`config.mk`:
```
export PLATFORM = asap7
export DESIGN_NAME = control_sequencer
export DESIGN_NICKNAME = d
export VERILOG_FILES = /design/src/rtl/control_sequencer.sv
export SDC_FILE = /design/constraint.sdc
export NUM_CORES = 1
export LEC_CHECK = 0
export BUFFER_PORTS_ARGS = -buffer_cell BUFx4_ASAP7_75t_R
export CORE_MARGIN = 0.75
export CORE_UTILIZATION = 40
export CORNER = BC
export DETAILED_ROUTE_END_ITERATION = 10
export GPL_TIMING_DRIVEN = 0
export HOLD_SLACK_MARGIN = 6.0
export PLACE_DENSITY = 0.9
export SETUP_SLACK_MARGIN = 5.0
export SKIP_CTS_REPAIR_TIMING = 1
export SYNTH_ARGS = -nofsm -noshare
export SYNTH_HDL_FRONTEND = slang
export SYNTH_SLANG_ARGS = --single-unit
export TNS_END_PERCENT = 50
```
`constraint.sdc`:
```
# times in ps, capacitances in fF
create_clock -name Clock -period 270 [get_ports Clock]
set_input_delay 27 -clock Clock [delete_from_list [all_inputs] [get_ports Clock]]
set_output_delay 27 -clock Clock [all_outputs]
set_load 2 [all_outputs]
```
`src/rtl/control_sequencer.sv`:
```
// Hardwired fetch/decode/execute controller driving every ALUSystem select/enable.
// Define SEQ_SINGLE_STEP_EN to add the Step input and the WAIT state between instructions.
module control_sequencer #(
  parameter int OP_W    = 4,
  parameter bit INIT_EN = 1'b1
) (
  input  logic        Clock,
  input  logic        Reset,
`ifdef SEQ_SINGLE_STEP_EN
  input  logic        Step,
`endif
  input  logic [15:0] IROut,
  input  logic [3:0]  ALUOutFlag,
  output logic [1:0]  RF_OutASel,
  output logic [1:0]  RF_OutBSel,
  output logic [1:0]  RF_FunSel,
  output logic [3:0]  RF_RegSel,
  output logic [3:0]  ALU_FunSel,
  output logic [1:0]  ARF_OutCSel,
  output logic [1:0]  ARF_OutDSel,
  output logic [1:0]  ARF_FunSel,
  output logic [2:0]  ARF_RegSel,
  output logic        IR_LH,
  output logic        IR_Enable,
  output logic [1:0]  IR_Funsel,
  output logic        Mem_WR,
  output logic        Mem_CS,
  output logic [1:0]  MuxASel,
  output logic [1:0]  MuxBSel,
  output logic        MuxCSel,
  output logic        Halted,
  output logic [2:0]  State
);

  typedef enum logic [2:0] {
    S_INIT    = 3'd0,
    S_FETCH_L = 3'd1,
    S_FETCH_H = 3'd2,
    S_EXEC1   = 3'd3,
    S_EXEC2   = 3'd4,
    S_HALT    = 3'd5
`ifdef SEQ_SINGLE_STEP_EN
    , S_WAIT  = 3'd6
`endif
  } state_t;

`ifdef SEQ_SINGLE_STEP_EN
  localparam state_t S_RET = S_WAIT;
`else
  localparam state_t S_RET = S_FETCH_L;
`endif

  localparam logic [1:0] FS_DEC  = 2'b00;
  localparam logic [1:0] FS_INC  = 2'b01;
  localparam logic [1:0] FS_LOAD = 2'b10;
  localparam logic [1:0] FS_CLR  = 2'b11;

  localparam logic [1:0] M_ALU = 2'b00;
  localparam logic [1:0] M_MEM = 2'b01;
  localparam logic [1:0] M_IMM = 2'b10;

  localparam logic [1:0] D_PC = 2'b00;
  localparam logic [1:0] D_AR = 2'b10;

  localparam logic [2:0] ARF_PC = 3'b001;
  localparam logic [2:0] ARF_AR = 3'b100;

  localparam logic [OP_W-1:0] OP_LDI = OP_W'(0);
  localparam logic [OP_W-1:0] OP_LD  = OP_W'(1);
  localparam logic [OP_W-1:0] OP_ST  = OP_W'(2);
  localparam logic [OP_W-1:0] OP_ALU = OP_W'(3);
  localparam logic [OP_W-1:0] OP_BRA = OP_W'(4);
  localparam logic [OP_W-1:0] OP_BEQ = OP_W'(5);
  localparam logic [OP_W-1:0] OP_MOV = OP_W'(6);
  localparam logic [OP_W-1:0] OP_HLT = OP_W'(15);

  typedef struct packed {
    logic [1:0] rf_a;
    logic [1:0] rf_b;
    logic [1:0] rf_fun;
    logic [3:0] rf_reg;
    logic [3:0] alu_fun;
    logic [1:0] arf_c;
    logic [1:0] arf_d;
    logic [1:0] arf_fun;
    logic [2:0] arf_reg;
    logic       ir_lh;
    logic       ir_en;
    logic [1:0] ir_fun;
    logic       mem_wr;
    logic       mem_cs;
    logic [1:0] mux_a;
    logic [1:0] mux_b;
    logic       mux_c;
  } ctrl_t;

  state_t          state, state_nxt;
  logic [3:0]      flags;
  logic            flag_we;
  ctrl_t           ctl;
  logic [OP_W-1:0] op;
  logic [1:0]      rd, rs;
  logic [3:0]      rd_oh;
  logic            unused_bits;

  assign op          = IROut[15 -: OP_W];
  assign rd          = IROut[11:10];
  assign rs          = IROut[9:8];
  assign rd_oh       = 4'b0001 << rd;
  assign unused_bits = ^{IROut[3:0], flags[2:0]};

  always_ff @(posedge Clock) begin
    if (Reset) state <= INIT_EN ? S_INIT : S_FETCH_L;
    else       state <= state_nxt;
  end

  // {Z,C,N,O} is captured only at the ALU op's write-back edge.
  always_ff @(posedge Clock) begin
    if (Reset)        flags <= '0;
    else if (flag_we) flags <= ALUOutFlag;
  end

  always_comb begin
    state_nxt  = state;
    flag_we    = 1'b0;
    ctl        = '0;
    ctl.mem_cs = 1'b1;
    case (state)
      S_INIT: begin
        ctl.rf_reg  = 4'b1111;
        ctl.rf_fun  = FS_CLR;
        ctl.arf_reg = 3'b111;
        ctl.arf_fun = FS_CLR;
        state_nxt   = S_FETCH_L;
      end
      S_FETCH_L, S_FETCH_H: begin
        ctl.arf_d   = D_PC;
        ctl.mem_cs  = 1'b0;
        ctl.ir_lh   = (state == S_FETCH_H);
        ctl.ir_en   = 1'b1;
        ctl.ir_fun  = FS_LOAD;
        ctl.arf_reg = ARF_PC;
        ctl.arf_fun = FS_INC;
        state_nxt   = (state == S_FETCH_L) ? S_FETCH_H : S_EXEC1;
      end
      S_EXEC1: begin
        state_nxt = S_RET;
        case (op)
          OP_LDI: begin
            ctl.mux_a  = M_IMM;
            ctl.rf_fun = FS_LOAD;
            ctl.rf_reg = rd_oh;
          end
          OP_LD, OP_ST: begin
            ctl.mux_b   = M_IMM;
            ctl.arf_reg = ARF_AR;
            ctl.arf_fun = FS_LOAD;
            state_nxt   = S_EXEC2;
          end
          OP_ALU: begin
            ctl.rf_a    = rd;
            ctl.rf_b    = rs;
            ctl.alu_fun = IROut[7:4];
            ctl.mux_a   = M_ALU;
            ctl.rf_fun  = FS_LOAD;
            ctl.rf_reg  = rd_oh;
            flag_we     = 1'b1;
          end
          OP_BRA, OP_BEQ: begin
            // BEQ tests the Z latched by the most recent ALU op.
            if (op == OP_BRA || flags[3]) begin
              ctl.mux_b   = M_IMM;
              ctl.arf_reg = ARF_PC;
              ctl.arf_fun = FS_LOAD;
            end
          end
          OP_MOV: begin
            ctl.rf_a    = rs;
            ctl.alu_fun = 4'b0000;
            ctl.mux_a   = M_ALU;
            ctl.rf_fun  = FS_LOAD;
            ctl.rf_reg  = rd_oh;
          end
          OP_HLT:  state_nxt = S_HALT;
          default: ;
        endcase
      end
      S_EXEC2: begin
        ctl.arf_d  = D_AR;
        ctl.mem_cs = 1'b0;
        if (op == OP_ST) begin
          ctl.rf_a    = rd;
          ctl.alu_fun = 4'b0000;
          ctl.mux_c   = 1'b0;
          ctl.mem_wr  = 1'b1;
        end else begin
          ctl.mux_a  = M_MEM;
          ctl.rf_fun = FS_LOAD;
          ctl.rf_reg = rd_oh;
        end
        state_nxt = S_RET;
      end
      S_HALT: state_nxt = S_HALT;
`ifdef SEQ_SINGLE_STEP_EN
      S_WAIT: if (Step) state_nxt = S_FETCH_L;
`endif
      default: state_nxt = S_FETCH_L;
    endcase
    // An abandoned instruction must not leak a write while Reset is high.
    if (Reset) begin
      ctl        = '0;
      ctl.mem_cs = 1'b1;
      flag_we    = 1'b0;
    end
  end

  assign RF_OutASel  = ctl.rf_a;
  assign RF_OutBSel  = ctl.rf_b;
  assign RF_FunSel   = ctl.rf_fun;
  assign RF_RegSel   = ctl.rf_reg;
  assign ALU_FunSel  = ctl.alu_fun;
  assign ARF_OutCSel = ctl.arf_c;
  assign ARF_OutDSel = ctl.arf_d;
  assign ARF_FunSel  = ctl.arf_fun;
  assign ARF_RegSel  = ctl.arf_reg;
  assign IR_LH       = ctl.ir_lh;
  assign IR_Enable   = ctl.ir_en;
  assign IR_Funsel   = ctl.ir_fun;
  assign Mem_WR      = ctl.mem_wr;
  assign Mem_CS      = ctl.mem_cs;
  assign MuxASel     = ctl.mux_a;
  assign MuxBSel     = ctl.mux_b;
  assign MuxCSel     = ctl.mux_c;
  assign Halted      = (state == S_HALT) && !Reset;
  assign State       = state;

endmodule

```
### After elaboration in Yosys (flattened, before gate mapping)

Index checks and enable logic that the tools add are counted.

| cells by class | value |
|---|---|
| eq/ne operators | 12 |
| shift-type cells | 1 |
| muxes and demuxes | 31 |
| reductions and logical operators | 10 |

Operators with widths:

| operator | count |
|---|---|
| two-way mux 34 bit | 1 |
| one-hot mux 6 bit (3 select lines) | 1 |
| one-hot mux 2 bit (2 select lines) | 4 |
| one-hot mux 5 bit (3 select lines) | 1 |
| two-way mux 2 bit | 7 |
| equality test 4 x 3 -> 1 bit, second input constant | 3 |
| two-way mux 4 bit | 3 |
| two-way mux 6 bit | 2 |
| one-hot mux 5 bit (2 select lines) | 1 |
| one-hot mux 3 bit (3 select lines) | 1 |
| equality test 4 x 2 -> 1 bit, second input constant | 2 |
| two-way mux 1 bit | 8 |
| equality test 3 x 2 -> 1 bit, second input constant | 2 |
| equality test 3 bit, second input constant | 2 |
| one-hot mux 3 bit (2 select lines) | 1 |
| OR reduction 2 bit | 3 |
| OR reduction 3 bit | 2 |
| two-way mux 5 bit | 1 |
| equality test 4 x 1 -> 1 bit, second input constant | 1 |
| equality test 4 bit, second input constant | 1 |
| logical NOT 4 bit | 1 |
| left shift 1 x 2 -> 4 bit, first input constant | 1 |
| equality test 3 x 1 -> 1 bit, second input constant | 1 |
| logical NOT 3 bit | 1 |
| other kinds (3) | 3 |

| storage, ports and cells | value |
|---|---|
| register bits | 7 |
| input bits | 22 |
| output and inout port bits | 38 |
| logic and storage cells | 56 |

### Longest topological paths before layout

Gate-level depths: netlist of the first run.

| logic depth | value |
|---|---|
| depth after elaboration | 6 |
| depth in mapped cells | 5 |
| mapped depth without buffers | 4 |

### Worst setup path before layout of the first run

No wires, ideal clock.

| path | value |
|---|---|
| path type | reg-to-output |
| start point | reg state[2], in the netlist State[2] |
| end point | out RF_RegSel[0] |
| arrival | 142.3 ps |
| required time | 243.0 ps |
| slack | 100.7 ps |
| stages on the path, launching flop included | 5 |
| path buffers | 1 |
| cell sequence | DFFHQNx1 BUFx2 AND5x1 OA21x2 OA211x2 |

| on the way | value |
|---|---|
| longest elaborated chain between the ends | 3 |
| elaborated cells between the ends (all ways) | 5 |
| those cells by class | eq/ne (2); mux (2); reduce/logical (1) |

RTL lines:

| what | RTL line | RTL |
|---|---|---|
| from (decl) | 97 | `state_t state, state_nxt;` |
| from (signal assigned) | 113 | `if (Reset) state <= INIT_EN ? S_INIT : S_FETCH_L;` |
| from (signal assigned) | 114 | `else state <= state_nxt;` |
| equality test 3 bit (tied with other cells) | 128 | `case (state)` |
| one-hot mux 6 bit (3 select lines) * | 128 |  |
| two-way mux 34 bit * | 210 | `if (Reset) begin` |
| to (decl) | 17 | `output logic [3:0] RF_RegSel,` |

Mark *: on every way between the ends. The rest lies on a longest branch, timed or not.

### Final worst setup path of the first run

| path | value |
|---|---|
| start point | reg state[1], in the netlist State[1] |
| end point | out RF_OutASel[1] |

| on the way | value |
|---|---|
| longest elaborated chain between the ends | 3 |
| elaborated cells between the ends (all ways) | 4 |
| those cells by class | eq/ne (2); mux (2) |

RTL lines:

| what | RTL line | RTL |
|---|---|---|
| equality test 3 bit / equality test 3 x 2 -> 1 bit (equally long branches) | 128 |  |
| one-hot mux 2 bit (2 select lines) * | 128 |  |
| two-way mux 34 bit * | 210 |  |
| to (decl) | 14 | `output logic [1:0] RF_OutASel,` |

Marks and branches as above.

==> impl_summary.txt, run 1 <==
----------------------------------------------------
[Placed design]
  Total of buffers placed on input and output ports ... 44
  Placed cell areas ... 15.73 um^2
  Global placer's final weighted congestion ... 0.4862
  Final HPWL DP ... 249.6 um

[Floorplan]
  Die Span X ... 6.493 um
  Die height ... 6.493 um
  Area of the placeable core ... 24.14 um^2
  Starting density of the core ... 0.4131
  Top Ports ... 60
  Die area ... 42.16 um^2
  Row count ... 18

[Route]
  Post-DRT Antenna Nets ... 0
  Detailed-route wire length ... 290 um
  Avg Vias per Cell ... 6.016
  Detailed Routing Iterations Pass 1 ... 2
  Remaining design rule violation count ... 0
  Number of design-rule violations left by the first detailed-router iteration ... 43
  Total number of vias ... 1131
  Routed len/inst ... 1.543 um

[Timing]
  Worst-case headroom to the max-slew limit ... 0.8831
  Min cycle time layout ... 221.4 ps
  Worst-case hold slack ... 15.90 ps
  Setup tns final ... 0 ps
  Final setup viols ... 0
  Final count of hold timing violations ... 0
  Slew of the pin with the lowest slew margin ... 37.42 ps
  Slew Limit Fails ... 0
  Post-route clock skew ... 1.646 ps
  Setup repair after global routing missed its margin ... false
  Final worst path period share ... 0.8201
  Maximum achievable frequency ... 4516 MHz

[Power]
  Clock Power Share ... 0.174
  Cell leakage power ... 0.01127 uW
  Power per Cell Area ... 8809 nW/um^2
  Internal Pwr Total ... 90.24 uW
  IR Drop Worst-Case VDD ... 3310 uV
  Net load switching power ... 50.26 uW
  Total Power Consumption ... 140.5 uW
  Proportion of power drawn by combinational gates ... 0.642
  Fraction of power consumed by sequential logic ... 0.184
  Switching portion of total power ... 0.3577

[Setup path]
  Slowest Stage Delay on Critical Path ... 38 ps
  Classification of the worst setup path ... register to primary output
  Data required, critical path ... 243 ps
  CP arrival ... 194 ps
  Standard cell with the maximum stage delay on the critical path ... DFFHQNx1_ASAP7_75t_R
  Launching element type of the critical path ... register
  FF-to-FF path depth ... 5
  Worst-path fanout max ... 10
  Crit end category ... primary output
  Crit path cell chain ... BUFx6f -> NOR2x2 -> AND5x2 -> AO21x1 -> AO32x2 -> BUFx4

[Global routing]
  Global-route wire length before repair ... 454 um
  Via count of the first global-routing pass ... 1050
  Largest net degree at the start of global routing ... 11
  Overall overflow remaining after global route ... 0
  Global-route usage over all layers ... 0.08294

[Yosys]
  Area fraction of the dominant cell type after synthesis ... 0.1754
  Most frequent cell after synthesis ... AND3x1_ASAP7_75t_R
  Most area-hungry cell type in the Yosys netlist ... AND3x1_ASAP7_75t_R
  Synth Instances ... 100
  Number of synthesized register bits ... 4
  Yosys warning total ... 1
  Cell area after technology mapping ... 9.973 um^2
  Sequential element share of the synthesized area ... 0.1170
  Post-synthesis async set-or-reset flop share ... 0
  Top cells by instance count after synthesis ... AND3x1_ASAP7_75t_R (20), BUFx2_ASAP7_75t_R (12), INVx1_ASAP7_75t_R (10)
  Count of distinct cell types in the synthesized netlist ... 22
  Leading register cell type out of synthesis ... DFFHQNx1_ASAP7_75t_R
  Average footprint of a synthesized cell ... 0.09973 um^2
  Dominant cells by area after synthesis ... AND3x1_ASAP7_75t_R (18%), DFFHQNx1_ASAP7_75t_R (12%), BUFx2_ASAP7_75t_R (8.8%), OA211x2_ASAP7_75t_R (8.2%), OA21x2_ASAP7_75t_R (6.1%)

[Clocking]
  Total clock buffers created by CTS ... 3
  Htree depth ... 1
  CTS Buffer Depth ... 2
  Clock sink total ... 4
  Clock tree from TritonCTS ... done
  Clock latency on the worst-skew pair ... 26 ps
  Root Buffer Master ... BUFx2_ASAP7_75t_R
  Clock transition time at the flip-flop clock pins of the worst setup and hold paths ... 9 ps

[Hold path]
  Class of the tightest hold or removal check ... input pin to register
  Worst Hold Depth ... 2

[Final layout]
  Non-Filler Cell Area, Final ... 15.95 um^2
  Fraction of final layout cells with drive strength greater than 1 ... 0.6053
  Antenna diodes ... 0
  Layout overhead on the synthesized area ... 59.94%
  Number of nets in the layout ... 176
  Filler cell count in the final layout ... 138

[Outcome]
  Outcome ... complete, no violations

[Job]
  Max capacitance violation total ... 0

----------------------------------------------------
registers in the layout (all words and copies together), names as in the netlist:
name and flops:
flags 1, State 3
cell usage in the layout (no fill, tap or decap), types with 2 or more instances in the layout:
master,instances
TIELOx1_ASAP7_75t_R,6
NOR2x2_ASAP7_75t_R,2
NOR2x1_ASAP7_75t_R,4
OA21x2_ASAP7_75t_R,6
OR2x2_ASAP7_75t_R,3
BUFx2_ASAP7_75t_R,15
BUFx4_ASAP7_75t_R,44
INVx1_ASAP7_75t_R,10
AO21x1_ASAP7_75t_R,6
AND5x1_ASAP7_75t_R,2
NAND2x1_ASAP7_75t_R,3
OA211x2_ASAP7_75t_R,7
DFFHQNx1_ASAP7_75t_R,4
XOR2x2_ASAP7_75t_R,2
AND2x2_ASAP7_75t_R,6
AND3x1_ASAP7_75t_R,20
AO32x2_ASAP7_75t_R,2
BUFx6f_ASAP7_75t_R,2
AND4x1_ASAP7_75t_R,4
cell families after synthesis:
group,synth area share
other,0.004386
AOI/OAI and AO/OA,0.2222
and+or+nand+nor,0.4488
DFF,0.1170
buffers and inverters,0.1754
xor gates and xnor gates,0.03216
worst max-delay path: cells and delay by family (launching register included):
kind            cells  cell delay, ps
flops               1              38
buf+inv             2              37
compound gates      2              47
simple gates        2              43
area by class of cell:
cell class              instances  area [um^2]  share of cell area
multi-input cells              69        7.013              0.4397
repair buffers                 44        4.491              0.2815
plain buffers                  15        1.254             0.07861
flip-flops and latches          4        1.166             0.07313
well taps                      36        1.050             0.06581
inverters                      11       0.4957             0.03108
tie cells                       6       0.2624             0.01645
clock buffers                   3       0.2187             0.01371
path summary, 6_finish.rpt:
kind | startpoint | end | slack (ps)
min reg2reg | flags[3] | flags[3] | 56
max reg2reg | State[1] | flags[3] | 125
max | State[1] | RF_OutASel[1] | 49
min | Reset | State[0] | 16
power groups by stage:
stage                     Sequential, uW  Clock, uW  Combinational (uW)
final                               25.8       24.5                90.2
after global routing                25.8       25.8                93.7
after CTS                           25.8       24.2                90.3
after detailed placement            26.3          0                90.2
after global placement              26.2          0                88.5
after floorplan                     26.2          0                57.0
metal layers:
metal | global-route usage | vias up | wire (um)
M7 | 0 | - | 0
M6 | 0 | 0 | 0
M5 | 0.02406 | 0 | 8
M4 | 0.03629 | 15 | 45
M3 | 0.1695 | 91 | 137
M2 | 0.1739 | 583 | 98
M1 | - | 442 | -
metrics by stage:
step | utilization | instances | worst slack, ps
4_1_cts | 0.6606 | 188 | 50.08
3_3_place_gp | 0.6516 | 185 | 78.90
2_1_floorplan | - | 105 | 100.7
5_1_grt | 0.6606 | 188 | 44.22
6_report | 0.6606 | 188 | 48.58
3_5_place_dp | 0.6516 | 185 | 77.23
No activity file was read; power rests on OpenSTA's default activity.
==> run 2: changes to the inputs <==
--- a/config.mk
+++ b/config.mk
@@ -5,6 +5,7 @@
 export SDC_FILE = /design/constraint.sdc
 export NUM_CORES = 1
 export LEC_CHECK = 0
+export ABC_AREA = 1
 export BUFFER_PORTS_ARGS = -buffer_cell BUFx4_ASAP7_75t_R
 export CORE_MARGIN = 0.75
 export CORE_UTILIZATION = 40
@@ -12,7 +13,7 @@
 export DETAILED_ROUTE_END_ITERATION = 10
 export GPL_TIMING_DRIVEN = 0
 export HOLD_SLACK_MARGIN = 6.0
-export PLACE_DENSITY = 0.9
+export PLACE_DENSITY = 0.87
 export SETUP_SLACK_MARGIN = 5.0
 export SKIP_CTS_REPAIR_TIMING = 1
 export SYNTH_ARGS = -nofsm -noshare
==> constraint.sdc (replaced) <==
# times in ps, capacitances in fF
create_clock -name Clock -period 210 [get_ports Clock]
set_input_delay 21 -clock Clock [delete_from_list [all_inputs] [get_ports Clock]]
set_output_delay 21 -clock Clock [all_outputs]
set_load 2 [all_outputs]
==> impl_summary.txt, run 2 <==
----------------------------------------------------
[Timing]
  Slew of the pin with the lowest slew margin ... 39.59 ps (was 37.42 ps)
  Final setup viols ... 0 (unchanged)
  Final count of hold timing violations ... 0 (unchanged)
  Post-route clock skew ... 1.648 ps (was 1.646 ps)
  Slew Limit Fails ... 0 (unchanged)
  Maximum achievable frequency ... 4986 MHz
  Final worst path period share ... 0.9550
  Min cycle time layout ... 200.6 ps
  Worst-case headroom to the max-slew limit ... 0.8763 (was 0.8831)
  Setup repair after global routing missed its margin ... true (was false)

[Route]
  Post-DRT Antenna Nets ... 0 (unchanged)
  M3 layer wire length in the routed design ... 139 um (was 137 um)
  Total number of vias ... 1134 (was 1131)
  Routed len/inst ... 1.256 um (was 1.543 um)
  Number of design-rule violations left by the first detailed-router iteration ... 32 (was 43)
  Detailed-route wire length ... 265 um (was 290 um)
  Detailed Routing Iterations Pass 1 ... 2 (unchanged)
  M4 wire length ... 20 um (was 45 um)
  Sum of routed wire segments on M2 ... 82 um (was 98 um)
  Avg Vias per Cell ... 5.374 (was 6.016)
  Remaining design rule violation count ... 0 (unchanged)

[Floorplan]
  Die height ... 6.832 um (was 6.493 um)
  Area of the placeable core ... 27.15 um^2 (was 24.14 um^2)
  Row count ... 19 (was 18)
  Die Span X ... 6.832 um (was 6.493 um)
  Starting density of the core ... 0.4189 (was 0.4131)
  Top Ports ... 60 (unchanged)
  Die area ... 46.68 um^2 (was 42.16 um^2)

[Job]
  Max capacitance violation total ... 0 (unchanged)

[Clocking]
  Root Buffer Master ... BUFx2_ASAP7_75t_R (unchanged)
  CTS Buffer Depth ... 2 (unchanged)
  Clock tree from TritonCTS ... done (unchanged)
  Clock sink total ... 4 (unchanged)
  Htree depth ... 1 (unchanged)
  Clock latency on the worst-skew pair ... 26 ps (about the same)
  Total clock buffers created by CTS ... 3 (unchanged)
  Clock transition time at the flip-flop clock pins of the worst setup and hold paths ... 9 ps (about the same)

[Yosys]
  Top cells by instance count after synthesis ... NOR2x1_ASAP7_75t_R (16), INVx1_ASAP7_75t_R (14), NAND2x1_ASAP7_75t_R (14) (was AND3x1_ASAP7_75t_R (20), BUFx2_ASAP7_75t_R (12), INVx1_ASAP7_75t_R (10))
  Area fraction of the dominant cell type after synthesis ... 0.1231 (was 0.1754)
  Average footprint of a synthesized cell ... 0.09889 um^2 (was 0.09973 um^2)
  Sequential element share of the synthesized area ... 0.1026 (was 0.1170)
  Dominant cells by area after synthesis ... NOR2x1_ASAP7_75t_R (12%), AOI21x1_ASAP7_75t_R (11%), NAND2x1_ASAP7_75t_R (11%), DFFHQNx1_ASAP7_75t_R (10%), OAI21x1_ASAP7_75t_R (10%) (was AND3x1_ASAP7_75t_R (18%), DFFHQNx1_ASAP7_75t_R (12%), BUFx2_ASAP7_75t_R (8.8%), OA211x2_ASAP7_75t_R (8.2%), OA21x2_ASAP7_75t_R (6.1%))
  Cell area after technology mapping ... 11.37 um^2 (was 9.973 um^2)
  Leading register cell type out of synthesis ... DFFHQNx1_ASAP7_75t_R (unchanged)
  Most frequent cell after synthesis ... NOR2x1_ASAP7_75t_R (was AND3x1_ASAP7_75t_R)
  Post-synthesis async set-or-reset flop share ... 0 (unchanged)
  Synth Instances ... 115 (was 100)
  Count of distinct cell types in the synthesized netlist ... 23 (was 22)
  Most area-hungry cell type in the Yosys netlist ... NOR2x1_ASAP7_75t_R (was AND3x1_ASAP7_75t_R)
  Yosys warning total ... 1 (unchanged)
  Number of synthesized register bits ... 4 (unchanged)

[Power]
  Power per Cell Area ... 9443 nW/um^2 (was 8809 nW/um^2)
  Total Power Consumption ... 172.2 uW (was 140.5 uW)
  Cell leakage power ... 0.01229 uW (was 0.01127 uW)
  IR Drop Worst-Case VDD ... 4765 uV (was 3310 uV)

[Setup path]
  Worst-path fanout max ... 9 (was 10)
  Launching element type of the critical path ... register (unchanged)
  Data required, critical path ... 189 ps (was 243 ps)
  Crit end category ... primary output (unchanged)
  Classification of the worst setup path ... register to primary output (unchanged)
  CP arrival ... 180 ps (was 194 ps)

[Final layout]
  Number of nets in the layout ... 197 (was 176)
  Area used by multi-input combinational logic ... 8.398 um^2 (was 7.013 um^2)
  Fraction of final layout cells with drive strength greater than 1 ... 0.5029 (was 0.6053)
  FF/Latch Area ... 1.196 um^2 (was 1.166 um^2)
  Antenna diodes ... 0 (unchanged)
  Most frequent cells in the layout ... BUFx4_ASAP7_75t_R (46), NOR2x1_ASAP7_75t_R (15), NAND2x1_ASAP7_75t_R (14) (was BUFx4_ASAP7_75t_R (44), AND3x1_ASAP7_75t_R (20), BUFx2_ASAP7_75t_R (15))
  Layout overhead on the synthesized area ... 60.39% (was 59.94%)
  Filler cell count in the final layout ... 156 (was 138)
  Final cell count without fillers ... 211 (was 188)
  Most common cell after layout, fill and taps aside ... BUFx4_ASAP7_75t_R (unchanged)
  Number of flip-flops in the largest register ... 3 (unchanged)

[Global routing]
  Via count of the first global-routing pass ... 1089 (was 1050)
  Global-route wire length before repair ... 421 um (was 454 um)
  Overall overflow remaining after global route ... 0 (unchanged)
  Largest net degree at the start of global routing ... 11 (unchanged)
  Global-route usage over all layers ... 0.07228 (was 0.08294)

[Placed design]
  Total of buffers placed on input and output ports ... 46 (was 44)
  DP Cell Count ... 204 (was 185)
  Global placer's final weighted congestion ... 0.5102 (was 0.4862)
  Final HPWL DP ... 231.6 um (was 249.6 um)

[Outcome]
  Outcome ... complete, no violations (unchanged)

[Hold path]
  Class of the tightest hold or removal check ... input pin to register (unchanged)

----------------------------------------------------
## run 2: cell types whose count changed in the layout (fill, tap and decap cells not counted), moves of 5 or more
cell | before | now
OA211x2_ASAP7_75t_R | 7 | 0
OAI21x1_ASAP7_75t_R | 0 | 10
NOR2x2_ASAP7_75t_R | 2 | 7
OA21x2_ASAP7_75t_R | 6 | 1
AOI21x1_ASAP7_75t_R | 0 | 11
NAND2x1_ASAP7_75t_R | 3 | 14
NOR2x1_ASAP7_75t_R | 4 | 15
AND3x1_ASAP7_75t_R | 20 | 9
## run 2: final cells by class
cell class	instances	area share
Sequential cell	4	0.06555
Inverter	19	0.05276
Timing Repair Buffer	50	0.2862
Buffer	10	0.04796
Clock buffer	3	0.01199
Multi-Input combinational cell	81	0.4604
Tap cell	38	0.06075
Tie cell	6	0.01439
## run 2: path summary, 6_finish.rpt
path / slack (ps) / endpoint / cells after the start / start
worst min register to register: 51 / flags[3] / 2 / flags[3]
worst max register to register: 63 / flags[3] / 6 / State[0]
worst max-delay path: 9 / RF_OutASel[1] / 7 / State[0]
worst min-delay path: 23 / flags[3] / 4 / ALUOutFlag[3]
## run 2: layer usage
layer	up-vias	GRT usage	share of wire
M4	43	0.02402	0.075
M5	0	0.04274	0.087
M7	-	0	0
M2	550	0.1380	0.31
M6	0	0	0
M3	76	0.1486	0.52
M1	465	-	-
## run 2: power by group
group | total, uW | switching (uW) | leakage (uW) | internal [uW]
clock | 31.7 | 12.8 | 0.000130 | 18.8
combinational | 108 | 55.2 | 0.0114 | 52.5
sequential | 32.8 | 1.70 | 0.000731 | 31.1
total | 172 | 69.7 | 0.0123 | 102
## run 2: kinds of logic (layout without fill, tap and decap cells)
group,Yosys count,count (layout),synth area share
simple gates,55,55,0.4782
buf+inv,29,82,0.1603
compound gates,26,26,0.2551
flops,4,4,0.1026
other cells,1,6,0.003846
## run 2: per-stage QoR
stage          cell area [um^2]  TNS, ps  setup slack (ps)  hold WS [ps]  utilization
2_1_floorplan             11.59        0             48.80         29.82            -
6_report                  18.24        0             9.449         22.67       0.6719
3_5_place_dp              17.39        0             24.21         50.31       0.6407
4_1_cts                   17.61   -15.04            -3.591         22.79       0.6488
3_3_place_gp              17.39        0             26.23         49.72       0.6407
5_1_grt                   18.24        0             2.616         23.39       0.6719
## run 2: critical path, stage by stage, from the launching register on
cell	delay, ps
DFFHQNx1_ASAP7_75t_R	37
BUFx6f_ASAP7_75t_R	17
NOR2x2_ASAP7_75t_R	11
NAND2x2_ASAP7_75t_R	20
NOR2x2_ASAP7_75t_R	22
OAI21x1_ASAP7_75t_R	16
AOI21x1_ASAP7_75t_R	8
BUFx4_ASAP7_75t_R	20
==> run 3: changes to the inputs <==
--- a/config.mk
+++ b/config.mk
@@ -7,13 +7,14 @@
 export LEC_CHECK = 0
 export ABC_AREA = 1
 export BUFFER_PORTS_ARGS = -buffer_cell BUFx4_ASAP7_75t_R
+export CAP_MARGIN = 20
 export CORE_MARGIN = 0.75
-export CORE_UTILIZATION = 40
+export CORE_UTILIZATION = 43
 export CORNER = BC
 export DETAILED_ROUTE_END_ITERATION = 10
 export GPL_TIMING_DRIVEN = 0
 export HOLD_SLACK_MARGIN = 6.0
-export PLACE_DENSITY = 0.87
+export PLACE_DENSITY = 0.92
 export SETUP_SLACK_MARGIN = 5.0
 export SKIP_CTS_REPAIR_TIMING = 1
 export SYNTH_ARGS = -nofsm -noshare
==> impl_summary.txt, run 3 (same netlist as run 2, synthesis figures left out) <==
----------------------------------------------------
[Timing]
  Slew of the pin with the lowest slew margin ... 40.57 ps (was 39.59 ps)
  Slew Limit Fails ... 0 (unchanged)
  Final setup viols ... 0 (unchanged)
  Min cycle time layout ... 198.3 ps (was 200.6 ps)
  Setup tns final ... 0 ps (unchanged)
  Setup repair after global routing missed its margin ... true (unchanged)
  Post-route clock skew ... 0.9496 ps (was 1.648 ps)
  Final count of hold timing violations ... 0 (unchanged)
  Final worst path period share ... 0.9441 (was 0.9550)
  Worst-case headroom to the max-slew limit ... 0.8732 (was 0.8763)
  Worst-case hold slack ... 23.52 ps (was 22.67 ps)
  Maximum achievable frequency ... 5044 MHz (was 4986 MHz)

[Clocking]
  Htree depth ... 1 (unchanged)
  Total clock buffers created by CTS ... 3 (unchanged)
  Clock sink total ... 4 (unchanged)
  CTS Buffer Depth ... 2 (unchanged)
  Clock tree from TritonCTS ... done (unchanged)
  Root Buffer Master ... BUFx2_ASAP7_75t_R (unchanged)
  Clock transition time at the flip-flop clock pins of the worst setup and hold paths ... 8 ps (was 9 ps)
  Clock latency on the worst-skew pair ... 26 ps (about the same)

[Final layout]
  Antenna diodes ... 0 (unchanged)
  Number of nets in the layout ... 197 (unchanged)
  Final cell count without fillers ... 209 (was 211)
  Most common cell after layout, fill and taps aside ... BUFx4_ASAP7_75t_R (unchanged)
  Final Core Density ... 0.7246 (was 0.6719)
  Most frequent cells in the layout ... BUFx4_ASAP7_75t_R (46), NOR2x1_ASAP7_75t_R (15), NAND2x1_ASAP7_75t_R (14) (unchanged)
  Fraction of final layout cells with drive strength greater than 1 ... 0.5029 (unchanged)
  Layout overhead on the synthesized area ... 58.85% (was 60.39%)
  Number of flip-flops in the largest register ... 3 (unchanged)

[Setup path]
  Standard cell with the maximum stage delay on the critical path ... DFFHQNx1_ASAP7_75t_R (unchanged)
  Classification of the worst setup path ... register to primary output (unchanged)
  Launching element type of the critical path ... register (unchanged)
  Most common cell type on the critical path ... NOR2x2_ASAP7_75t_R (unchanged)
  CP arrival ... 177 ps (was 180 ps)
  Slowest Stage Delay on Critical Path ... 38 ps (was 37 ps)
  Worst-path fanout max ... 9 (unchanged)
  Data required, critical path ... 189 ps (about the same)
  Crit end category ... primary output (unchanged)
  Crit path cell chain ... BUFx6f -> NOR2x2 -> NAND2x2 -> NOR2x2 -> OAI21x1 -> AOI21x1 -> BUFx4 (unchanged)

[Route]
  Detailed-route wire length ... 266 um (was 265 um)
  M4 wire length ... 26 um (was 20 um)
  Remaining design rule violation count ... 0 (unchanged)
  Post-DRT Antenna Nets ... 0 (unchanged)
  Avg Vias per Cell ... 5.378 (was 5.374)
  M3 layer wire length in the routed design ... 133 um (was 139 um)
  Sum of routed wire segments on M2 ... 83 um (was 82 um)
  Total number of vias ... 1124 (was 1134)
  Routed len/inst ... 1.273 um (was 1.256 um)
  Number of design-rule violations left by the first detailed-router iteration ... 10 (was 32)
  Detailed Routing Iterations Pass 1 ... 2 (unchanged)

[Hold path]
  Class of the tightest hold or removal check ... input pin to register (unchanged)

[Floorplan]
  Row count ... 18 (was 19)
  Die area ... 44.12 um^2 (was 46.68 um^2)
  Die height ... 6.642 um (was 6.832 um)
  Starting density of the core ... 0.4561 (was 0.4189)
  Die Span X ... 6.642 um (was 6.832 um)
  Area of the placeable core ... 24.93 um^2 (was 27.15 um^2)
  Top Ports ... 60 (unchanged)

[Global routing]
  Global-route wire length before repair ... 444 um (was 421 um)
  Largest net degree at the start of global routing ... 11 (unchanged)
  Overall overflow remaining after global route ... 0 (unchanged)
  Global-route usage over all layers ... 0.07833 (was 0.07228)
  Via count of the first global-routing pass ... 1128 (was 1089)

[Power]
  IR Drop Worst-Case VDD ... 5199 uV (was 4765 uV)
  Cell leakage power ... 0.01210 uW (was 0.01229 uW)
  Total Power Consumption ... 170.7 uW (was 172.2 uW)
  Power per Cell Area ... 9448 nW/um^2 (was 9443 nW/um^2)

[Placed design]
  Final HPWL DP ... 233.2 um (was 231.6 um)
  DP Cell Count ... 202 (was 204)
  Total of buffers placed on input and output ports ... 46 (unchanged)
  Global placer's final weighted congestion ... 0.4816 (was 0.5102)

[Job]
  Max capacitance violation total ... 0 (unchanged)

[Outcome]
  Outcome ... complete, no violations (unchanged)

----------------------------------------------------
-- run 3: power by group --
group / total, uW / leakage, uW / switching [uW] / internal [uW]
Clock: 31.6 / 0.000130 / 12.8 / 18.8
Sequential: 33.0 / 0.000731 / 1.93 / 31.1
Combinational: 106 / 0.0112 / 54.9 / 51.1
Total: 171 / 0.0121 / 69.6 / 101
-- run 3: final cells by class --
type                    count  area, um^2
multi-input cells          81       8.398
plain buffers              10      0.8748
inverters                  19      0.9623
tie cells                   6      0.2624
repair buffers             50       5.103
flip-flops and latches      4       1.196
clock buffers               3      0.2187
fillers                   144       6.867
well taps                  36       1.050
-- run 3: path summary, 6_finish.rpt --
| path | startpoint | to | depth (start not counted) | slack (ps) |
|---|---|---|---|---|
| setup / recovery | State[0] | RF_OutASel[1] | 7 | 12 |
| hold / removal | Reset | State[0] | 3 | 24 |
| setup reg to reg | State[0] | flags[3] | 6 | 62 |
| hold reg to reg | flags[3] | flags[3] | 2 | 52 |
-- run 3: critical path: cells and delay by family (launching register included) --
kind | cells | cell delay [ps]
compound gates | 2 | 23
buf+inv | 2 | 37
flops | 1 | 38
simple gates | 3 | 51
-- run 3: per-stage QoR --
stage          setup slack (ps)  instance area, um^2
2_1_floorplan             48.80                11.59
3_3_place_gp              26.21                17.34
3_5_place_dp              24.11                17.34
4_1_cts                  -3.980                17.55
5_1_grt                   4.243                18.06
6_report                  11.75                18.06
-- run 3: layer usage --
layer | share of wire | up-vias | track usage
M7 | 0 | - | 0
M6 | 0 | 0 | 0
M5 | 0.086 | 0 | 0.04303
M4 | 0.098 | 36 | 0.02767
M3 | 0.50 | 85 | 0.1614
M2 | 0.31 | 538 | 0.1503
M1 | - | 465 | -
